[config.mk]
export PLATFORM = asap7
export DESIGN_NAME = hazard_controller
export DESIGN_NICKNAME = d
export VERILOG_FILES = /design/src/rtl/hazard_controller.sv
export SDC_FILE = /design/constraint.sdc
export NUM_CORES = 1
export LEC_CHECK = 0
export BUFFER_PORTS_ARGS = -buffer_cell BUFx2_ASAP7_75t_R
export CORE_UTILIZATION = 48
export CORNER = BC
export DETAILED_ROUTE_END_ITERATION = 16
export PLACE_DENSITY = 0.77
export SLEW_MARGIN = 30
export SYNTH_ARGS = -nofsm -noshare
export SYNTH_HDL_FRONTEND = slang
export SYNTH_SLANG_ARGS = --single-unit
[constraint.sdc]
# times in ps, capacitances in fF
create_clock -name clk -period 184 [get_ports clk]
set_input_delay 27.6 -clock clk [delete_from_list [all_inputs] [get_ports clk]]
set_output_delay 27.6 -clock clk [all_outputs]
set_load 5 [all_outputs]
[src/rtl/hazard_controller.sv]
// Hazard control for a 5-stage pipeline: EX/ME scoreboard, forwarding selects, load-use stall and branch squash.
// Optional HAZ_PERF_CNT_EN adds saturating stall/flush/forward event counters.
module hazard_controller #(
  parameter int unsigned REG_AW     = 5,
  parameter int unsigned BR_PENALTY = 2
) (
  input  logic              clk,
  input  logic              rst_n,
  input  logic              id_valid,
  input  logic [REG_AW-1:0] id_da,
  input  logic [REG_AW-1:0] id_aa,
  input  logic [REG_AW-1:0] id_ba,
  input  logic              id_rw,
  input  logic [1:0]        id_md,
  input  logic              id_ma,
  input  logic              id_mb,
  input  logic              br_taken,
  output logic              pc_hold,
  output logic              ifid_hold,
  output logic              ex_bubble,
  output logic              ifid_flush,
  output logic              ha,
  output logic              hb,
  output logic              fwd_a_sel,
  output logic              fwd_b_sel,
  output logic              busy
`ifdef HAZ_PERF_CNT_EN
  ,
  output logic [31:0]       stall_cnt,
  output logic [31:0]       flush_cnt,
  output logic [31:0]       fwd_cnt
`endif
);

  localparam int unsigned      CNT_W      = 2;
  localparam logic [CNT_W-1:0] FLUSH_INIT = CNT_W'(BR_PENALTY - 1);
  localparam logic [1:0]       MD_LOAD    = 2'b01;

  typedef enum logic [1:0] {S_RUN, S_STALL, S_FLUSH} state_t;

  typedef struct packed {
    logic [REG_AW-1:0] da;
    logic              rw;
    logic              ld;
  } sb_t;

  state_t           state_q, state_d;
  logic [CNT_W-1:0] cnt_q, cnt_d;
  sb_t              ex_q, me_q;

  logic src_a_use, src_b_use;
  logic ex_hit_a, ex_hit_b, me_hit_a, me_hit_b;
  logic ex_fwd_a, ex_fwd_b, load_use, fwd_on;

  // Register 0 never creates a dependency
  assign src_a_use = id_valid & ~id_ma;
  assign src_b_use = id_valid & ~id_mb;
  assign ex_hit_a  = src_a_use & ex_q.rw & (ex_q.da != '0) & (ex_q.da == id_aa);
  assign ex_hit_b  = src_b_use & ex_q.rw & (ex_q.da != '0) & (ex_q.da == id_ba);
  assign me_hit_a  = src_a_use & me_q.rw & (me_q.da != '0) & (me_q.da == id_aa);
  assign me_hit_b  = src_b_use & me_q.rw & (me_q.da != '0) & (me_q.da == id_ba);
  assign ex_fwd_a  = ex_hit_a & ~ex_q.ld;
  assign ex_fwd_b  = ex_hit_b & ~ex_q.ld;
  assign load_use  = (ex_hit_a | ex_hit_b) & ex_q.ld;

  always_comb begin
    state_d    = state_q;
    cnt_d      = cnt_q;
    pc_hold    = 1'b0;
    ifid_hold  = 1'b0;
    ex_bubble  = 1'b0;
    ifid_flush = 1'b0;
    fwd_on     = 1'b1;
    busy       = (state_q != S_RUN);

    case (state_q)
      S_RUN: begin
        // A taken branch outranks a coincident load-use stall
        if (br_taken) begin
          ifid_flush = 1'b1;
          ex_bubble  = 1'b1;
          if (BR_PENALTY > 1) begin
            state_d = S_FLUSH;
            cnt_d   = FLUSH_INIT;
          end
        end else if (load_use) begin
          pc_hold   = 1'b1;
          ifid_hold = 1'b1;
          ex_bubble = 1'b1;
          state_d   = S_STALL;
        end
      end
      S_STALL: state_d = S_RUN;
      S_FLUSH: begin
        ifid_flush = 1'b1;
        ex_bubble  = 1'b1;
        fwd_on     = 1'b0;
        if (cnt_q <= CNT_W'(1)) begin
          state_d = S_RUN;
          cnt_d   = '0;
        end else begin
          cnt_d = cnt_q - CNT_W'(1);
        end
      end
      default: begin
        state_d = S_RUN;
        cnt_d   = '0;
      end
    endcase

    // Youngest producer (EX) wins over ME
    ha        = fwd_on & (ex_fwd_a | me_hit_a);
    hb        = fwd_on & (ex_fwd_b | me_hit_b);
    fwd_a_sel = fwd_on & ~ex_fwd_a & me_hit_a;
    fwd_b_sel = fwd_on & ~ex_fwd_b & me_hit_b;

    if (!rst_n) begin
      pc_hold    = 1'b0;
      ifid_hold  = 1'b0;
      ex_bubble  = 1'b0;
      ifid_flush = 1'b0;
      ha         = 1'b0;
      hb         = 1'b0;
      fwd_a_sel  = 1'b0;
      fwd_b_sel  = 1'b0;
      busy       = 1'b0;
    end
  end

  always_ff @(posedge clk or negedge rst_n) begin
    if (!rst_n) begin
      state_q <= S_RUN;
      cnt_q   <= '0;
    end else begin
      state_q <= state_d;
      cnt_q   <= cnt_d;
    end
  end

  // Scoreboard shift; squashed or bubbled ID instructions enter EX as NOPs
  always_ff @(posedge clk or negedge rst_n) begin
    if (!rst_n) begin
      ex_q <= '0;
      me_q <= '0;
    end else begin
      me_q <= ex_q;
      if (ex_bubble | ifid_flush)
        ex_q <= '0;
      else
        ex_q <= sb_t'{da: id_da, rw: id_rw & id_valid, ld: (id_md == MD_LOAD)};
    end
  end

`ifdef HAZ_PERF_CNT_EN
  logic stall_ev;
  assign stall_ev = ex_bubble & ~ifid_flush;

  always_ff @(posedge clk or negedge rst_n) begin
    if (!rst_n) begin
      stall_cnt <= '0;
      flush_cnt <= '0;
      fwd_cnt   <= '0;
    end else begin
      if (stall_ev && (stall_cnt != '1))   stall_cnt <= stall_cnt + 32'd1;
      if (ifid_flush && (flush_cnt != '1)) flush_cnt <= flush_cnt + 32'd1;
      if ((ha | hb) && (fwd_cnt != '1))    fwd_cnt   <= fwd_cnt + 32'd1;
    end
  end
`endif

endmodule

==> results of run 1 <==
## cells in the final DEF (no fill, tap or decap), types with 3 or more instances in the layout
cell,count
AND3x1,11
AND4x1,5
AND4x2,3
AND5x1,4
AO21x1,4
BUFx2,33
BUFx3,31
BUFx6f,3
DFFASRHQNx1,17
INVx1,14
NAND2x1,3
NOR2x1,4
TIEHIx1,17
XOR2x2,18
## state kept, by name, summed over array words and instances, names as in the netlist
name,cells
cnt_q,2
me_q,6
state_q,2
ex_q,7
## worst max path at each step
stage	start	end	slack [ps]	cells past startpoint
finish	ex_q[5]	ifid_hold	-67	6
global route	ex_q[5]	ifid_hold	-73	6
CTS	ex_q[5]	ifid_hold	-69	6
detailed placement	ex_q[5]	pc_hold	-33	6
global placement	ex_q[5]	ifid_hold	-29	6
floorplan	ex_q[4]	pc_hold	-31	6
## per-layer routing
layer  up-vias  track usage (%)
M5           0             2.93
M4          19             2.59
M1         503                -
M3          84             14.5
M6           0                0
M7           -                0
M2         662             14.9
## power groups by stage
stage,Sequential (mW),Combinational [mW],Clock (mW)
after global routing,0.117,0.108,0.0765
after global placement,0.119,0.0948,0
after detailed placement,0.120,0.0965,0
after CTS,0.116,0.100,0.0719
after floorplan,0.120,0.0594,0
final,0.116,0.104,0.0714
## through the flow
step	cells	utilization [%]	cell area [sq um]	TNS [ps]
3_5_place_dp	212	70.3	21.5	-255
2_1_floorplan	123	-	16.5	-54.5
5_1_grt	228	75.9	23.2	-775
4_1_cts	223	73.8	22.6	-670
6_report	228	75.9	23.2	-677
3_3_place_gp	212	70.3	21.5	-228
## synthesized netlist by cell type (3+ instances only)
library cell	count	area share (%)
AO21x1	5	2.8
NOR2x1	4	2.2
BUFx2	4	1.9
AND4x1	5	3.3
AND4x2	3	2.2
AND3x1	11	6.1
INVx1	15	4.2
NAND2x1	5	2.8
AND5x1	4	3.0
XOR2x2	18	18
DFFASRHQNx1	17	41
## cells by family after synthesis
family / count (synthesis)
AO/OA/AOI/OAI: 12
flip-flops: 17
other: 1
buffers and inverters: 19
AND/OR/NAND/NOR: 39
XOR/XNOR: 19
## worst register-to-register path: cells and delay by family (launching register included)
| family | cells | stage delay (ps) |
|---|---|---|
| compound gates | 1 | 17 |
| flops | 1 | 51 |
| buf+inv | 4 | 62 |
| simple gates | 4 | 83 |
## final cells by class
type | instances | share of cell area [%]
Inverter | 15 | 2.89
Sequential cell | 17 | 27.7
Tie cell | 17 | 3.20
Timing Repair Buffer | 65 | 23.7
Clock buffer | 4 | 1.26
Tap cell | 40 | 5.02
Multi-Input combinational cell | 70 | 36.2
## timing repair
action / in CTS / in global routing
resized for setup: 10 / 8
hold endpoints to repair: 2 / 2
pin swaps: 7 / 3
hold buffers: 2 / 2
setup endpoints to repair: 16 / 17
setup buffers: 5 / 3
==> results.txt, run 1 <==
run status = complete, but fails checks
violated checks = negative setup slack
# setup viols final = 15
post-synthesis sequential area ratio = 41.2%
n_diodes = 0
WHS Endpoint = ex_q[5]
Worst Path Max Fanout = 4
Warnings, synthesis = 1
Hold Crit Class = primary input to flop
post-synthesis simple-gate area fraction = 25.0%
RSZ-0062 raised after global routing = yes
fillers = 159
R2R setup slack = -40 ps
Worst Hold Launch = id_da[3]
worst-margin pin slew = 41.5 ps
Die ar. = 59.5 sq um
Post-DP HPWL = 271 microns
Post-DRT Antenna Nets = 0
Die Wd = 7.71 microns
Adder-Cell Fraction of Synth Area = 0%
crit-path max cell delay = 55 ps
complex-gate fraction of the synthesized area = 7.91%
clock power share = 24.4%
GPL Wtd Cong = 0.478
pre-CTS setup slack = -32.6 ps
CP top delay family = simple AND/OR/NAND/NOR gates
P_sw = 0.0924 mW
wire length on M3 = 166 microns
Iter 0 DRT Violations = 21
Syn Area/Cell = 0.146 sq um
worst r2r dst = ex_q[3]
Critical Path Source Type = flop
P_int = 0.200 mW
Rows = 20
Hold Vio Cnt, Final = 0
main combinational cell family by area after synthesis = simple AND/OR/NAND/NOR gates
Die Y = 7.71 microns
Leakage = 13.9 nW
io pins = 33
Max Fclk = 3980 MHz
CTS tree = built
largest net degree at the start of global routing = 18
clk slew on worst S/H paths = 21 ps
WS Path Type = flop to primary output
Multi-input gate area = 8.41 sq um
share of cells above drive strength 1 = 54.8%
Via density = 5.56
Final period util = 137%
maximum VDD drop = 6.10 mV
Core Box Area = 30.6 sq um
Routed WL = 323 microns
number of port buffers = 32
pwr dens = 12600 nW/um^2
CP Buf/Inv Count = 1
Final Power = 0.292 mW
reg2reg path depth = 9
fin. max-slew vios = 0
post-layout min period = 251 ps
max-cap viol count = 0
WL M2 = 102 microns
flip-flop and latch count after synthesis = 17
Crit-path slowest cell = DFFASRHQNx1
first-pass GRT wire length = 543 microns
Initial Util = 51.1%
vias in the first global route = 1283
r2r startpoint = ex_q[6]
clock tree buffer depth = 2
Async S/R FF share, synth = 100%
synthesized netlist cell count = 107
sequential standard cell area = 6.44 sq um
H-tree levels = 1
Max Used Layer = M5
Layout Nets = 213
post-synthesis cell area = 15.7 sq um
Main synth FF type = DFFASRHQNx1
hold_ws = 1.39 ps
Logic pwr share = 35.7%
Clock Latency Late Sink = 32 ps
clock sinks = 17
GR Overflow Total = 0
Synth cell types = 23
routed wl M4 = 40 microns
WP data required = 156 ps
hold path cells = 2
Net Sw Frac = 31.6%
first drt pass iteration count = 2
Syn-to-layout area delta = 48.3%
root buffer cell = BUFx2
CTS Buf Count = 3
final setup margin = -67.3 ps
Global Route Usage Sum = 7.16%
Worst Skew = 2.21 ps
cells along the critical path = XOR2x2, AND4x1, AO22x1, AND3x1, AND5x2, BUFx6f
wire per inst = 1.42 microns
vias = 1268
slew margin rel. = 87.0%
WP data arrival = 224 ps
xor/xnor cell area share of the yosys netlist = 19.6%
sequential power share = 39.8%
Crit. End Element = primary output
DRC Markers = 0
No activity file was read; power rests on OpenSTA's default activity.
==> inputs of run 2 (changes only) <==
- CORE_UTILIZATION: 48 -> 45
- PLACE_DENSITY: 0.77 -> 0.73
- SKIP_CTS_REPAIR_TIMING: default -> 1
==> results.txt, run 2 (synthesis results as in run 1) <==
run status = complete, but fails checks
violated checks = negative setup slack
slew margin rel. = 88.2%
fin. max-slew vios = 0
vias = 1240
Rows = 21
H-tree levels = 1
WP data arrival = 223 ps
Critical Path Source Type = flop
CP top delay family = simple AND/OR/NAND/NOR gates
most frequent cells in the layout = BUFx2, BUFx3, XOR2x2
post-layout util = 69.0%
Via density = 5.46
cells along the critical path = XOR2x2, AND4x1, AO22x1, AND3x1, AND5x2, BUFx6f
pwr dens = 12700 nW/um^2
final setup margin = -66.5 ps
max reg flops = 7
Syn-to-layout area delta = 45.7%
clock sinks = 17
Max Used Layer = M5
Post-DRT Antenna Nets = 0
Clock Latency Late Sink = 32 ps
# setup viols final = 15
Worst Skew = 1.97 ps
WS Path Type = flop to primary output
Routed WL = 318 microns
hold path cells = 2
Max Fclk = 3990 MHz
maximum VDD drop = 6.19 mV
crit-path max cell delay = 55 ps
area post-placement = 21.8 sq um
Global Route Usage Sum = 6.82%
Iter 0 DRT Violations = 10
Leakage = 13.2 nW
most common cell after layout, fill and taps aside = BUFx2
clk slew on worst S/H paths = 20 ps
Die ar. = 62.4 sq um
first drt pass iteration count = 2
Worst Path Max Fanout = 4
Hold Vio Cnt, Final = 0
GR Overflow Total = 0
first-pass GRT wire length = 530 microns
Biggest register = ex_q
wire length on M3 = 164 microns
largest registers = ex_q x7, me_q x6
max-cap viol count = 0
DP Cell Count = 216
wire per inst = 1.40 microns
hold_ws = 2.07 ps
io pins = 33
Crit-path slowest cell = DFFASRHQNx1
Levels on crit path = 6
number of port buffers = 32
Post-DP HPWL = 274 microns
CTS Buf Count = 3
worst-margin pin slew = 37.8 ps
RSZ-0062 raised after global routing = yes
Final Power = 0.289 mW
vias in the first global route = 1270
Initial Util = 47.4%
n_diodes = 0
clock tree buffer depth = 2
Hold Crit Class = primary input to flop
Crit. End Element = primary output
Layout Nets = 210
root buffer cell = BUFx2
Core Box Area = 33.1 sq um
Final period util = 136%
post-route cell area = 22.8 sq um
post-layout min period = 251 ps
routed wl M4 = 27 microns
Post-Layout Cell Count = 227
CTS tree = built
DRC Markers = 0
CP Buf/Inv Count = 1
share of cells above drive strength 1 = 53.5%
fillers = 173
WL M2 = 111 microns
GPL Wtd Cong = 0.484
largest net degree at the start of global routing = 18
reg2reg path depth = 7
WP data required = 156 ps
Die Y = 7.90 microns
Die Wd = 7.90 microns
[run 2: cell count changes in the layout (fill, tap and decap cells not counted)]
cell,change
BUFx6f,-1
BUFx4f,-2
INVx1,+1
BUFx2,+5
BUFx3,-5
INVx2,-1
[run 2: final timing paths]
kind	startpoint	slack, ps	end
setup / recovery	ex_q[5]	-67	ifid_hold
hold / removal	id_da[0]	2	ex_q[2]
setup reg to reg	ex_q[6]	-22	ex_q[3]
hold reg to reg	ex_q[1]	38	me_q[1]
max in group asynchronous	rst_n	146	me_q[6]
min in group asynchronous	rst_n	15	state_q[1]
[run 2: through the flow]
step	setup slack, ps	setup TNS, ps
finish	-66.5	-546
global route	-72.3	-629
CTS	-70.1	-559
detailed placement	-31.7	-261
global placement	-29.6	-226
floorplan	-31.2	-54.5
[run 2: worst reg2reg max path: cells and delay by family, from the launching register on]
family / cells / stage delay (ps)
buffers and inverters: 2 / 39
DFF: 1 / 52
AOI/OAI and AO/OA: 1 / 20
and+or+nand+nor: 4 / 83
[run 2: per-layer routing]
layer | vias up | global-route usage, %
M7 | - | 0
M6 | 0 | 0
M5 | 0 | 3.07
M4 | 15 | 1.86
M3 | 50 | 14.9
M2 | 678 | 13.5
M1 | 497 | -
[run 2: cell type report]
type | instances | area [sq um] | area share [%]
inverters | 15 | 0.656 | 2.88
tie cells | 17 | 0.744 | 3.26
flip-flops and latches | 17 | 6.44 | 28.2
clock buffers | 4 | 0.292 | 1.28
well taps | 42 | 1.22 | 5.37
multi-input cells | 70 | 8.41 | 36.9
repair buffers | 62 | 5.04 | 22.1
[run 2: report_power, final]
group	leakage, nW	internal [mW]	total (mW)	switching, mW
Combinational	11.1	0.0617	0.102	0.0405
Clock	0.174	0.0290	0.0704	0.0414
Sequential	1.89	0.108	0.116	0.00867
==> inputs of run 3 (changes only) <==
- CTS_BUF_LIST: default -> BUFx16f_ASAP7_75t_R
==> results.txt, run 3 (synthesis results as in run 1) <==
Logic pwr share = 24.3%
Post-DRT Antenna Nets = 0
Core Box Area = 33.1 sq um
reg2reg path depth = 7
Global Route Usage Sum = 6.89%
r2r startpoint = ex_q[6]
Levels on crit path = 6
Die Y = 7.90 microns
Worst Path Max Fanout = 4
root buffer cell = BUFx16f
io pins = 33
Routed WL = 335 microns
max-cap viol count = 0
clock sinks = 17
pwr dens = 17900 nW/um^2
fin. max-slew vios = 0
clk slew on worst S/H paths = 7 ps
Crit-path slowest cell = DFFASRHQNx1
Critical Path Source Type = flop
most common cell after layout, fill and taps aside = BUFx3
GR Overflow Total = 0
Net Sw Frac = 24.8%
worst r2r dst = ex_q[3]
wire length on M3 = 174 microns
DP Cell Count = 216
P_sw = 0.106 mW
Post-Layout Cell Count = 224
hold_ws = 7.29 ps
Max Fclk = 4100 MHz
max reg flops = 7
Worst Skew = 1.60 ps
WS Path Type = flop to primary output
largest registers = ex_q x7, me_q x6
Iter 0 DRT Violations = 26
DRC Markers = 0
Clock Latency Late Sink = 28 ps
Biggest register = ex_q
Crit. End Element = primary output
WL M2 = 117 microns
CTS tree = built
RSZ-0062 raised after global routing = yes
Layout Nets = 207
fillers = 156
vias in the first global route = 1277
final setup margin = -60.0 ps
wire per inst = 1.50 microns
sequential power share = 27.7%
first drt pass iteration count = 2
Via density = 5.44
most frequent cells in the layout = BUFx3, BUFx2, XOR2x2
pre-CTS setup slack = -31.7 ps
Hold Crit Class = primary input to async pin
share of cells above drive strength 1 = 52.7%
violated checks = negative setup slack
P_int = 0.321 mW
CTS Buf Count = 3
Rows = 21
WP data arrival = 216 ps
n_diodes = 0
CP Buf/Inv Count = 1
run status = complete, but fails checks
WP data required = 156 ps
vias = 1218
post-layout min period = 244 ps
maximum VDD drop = 11.4 mV
Max Used Layer = M5
number of port buffers = 32
largest net degree at the start of global routing = 18
routed wl M4 = 27 microns
# setup viols final = 15
GPL Wtd Cong = 0.484
clock power share = 48.0%
Die ar. = 62.4 sq um
Syn-to-layout area delta = 51.9%
Post-DP HPWL = 274 microns
clock tree buffer depth = 2
R2R setup slack = -23 ps
Die Wd = 7.90 microns
Final period util = 133%
H-tree levels = 1
Initial Util = 47.4%
Leakage = 14.4 nW
cells along the critical path = XOR2x2, AND4x1, AO22x1, AND3x1, AND5x2, BUFx6f
slew margin rel. = 87.8%
Hold Vio Cnt, Final = 0
crit-path max cell delay = 53 ps
first-pass GRT wire length = 532 microns
worst-margin pin slew = 39.1 ps
CP top delay family = simple AND/OR/NAND/NOR gates
-- run 3: changes by cell type in the layout (fill, tap and decap cells not counted), sizes merged --
cell	previous run	this run
INV	15	16
BUF	66	62
-- run 3: through the flow --
step	area, sq um	TNS [ps]	utilization [%]	power [mW]
after floorplan	16.5	-54.5	-	0.179
after global placement	21.8	-226	65.8	0.216
after detailed placement	21.8	-261	65.8	0.218
after CTS	22.8	-490	68.8	0.423
after global routing	23.8	-579	71.9	0.438
final	23.8	-518	71.9	0.427
-- run 3: final cells by class --
class	instances	area [sq um]	share of cell area, %
clock buffer	3	0.962	4.05
tap	42	1.22	5.15
inverter	15	0.656	2.76
tie	17	0.744	3.13
sequential	17	6.44	27.1
timing repair buffer	59	5.02	21.1
clock inverter	1	0.0437	0.184
multi-input combinational	70	8.69	36.5
-- run 3: worst max path at each step --
stage	slack [ps]	end	start
after floorplan	-31	pc_hold	ex_q[4]
after global placement	-30	ifid_hold	ex_q[5]
after detailed placement	-32	pc_hold	ex_q[5]
after CTS	-62	pc_hold	ex_q[5]
after global routing	-64	ifid_hold	ex_q[5]
final	-60	ifid_hold	ex_q[5]
-- run 3: layer usage --
metal,vias to the layer above,GRT usage [%]
M2,663,13.1
M7,-,0
M4,17,2.27
M6,0,0
M3,48,15.2
M5,0,3.07
M1,490,-
-- run 3: power by group through the flow --
| stage | combinational [mW] | clock (mW) | sequential, mW |
|---|---|---|---|
| 2_1_floorplan | 0.0594 | 0 | 0.120 |
| 3_3_place_gp | 0.0970 | 0 | 0.119 |
| 3_5_place_dp | 0.0985 | 0 | 0.119 |
| 4_1_cts | 0.0988 | 0.206 | 0.118 |
| 5_1_grt | 0.107 | 0.212 | 0.119 |
| 6_report | 0.104 | 0.205 | 0.118 |
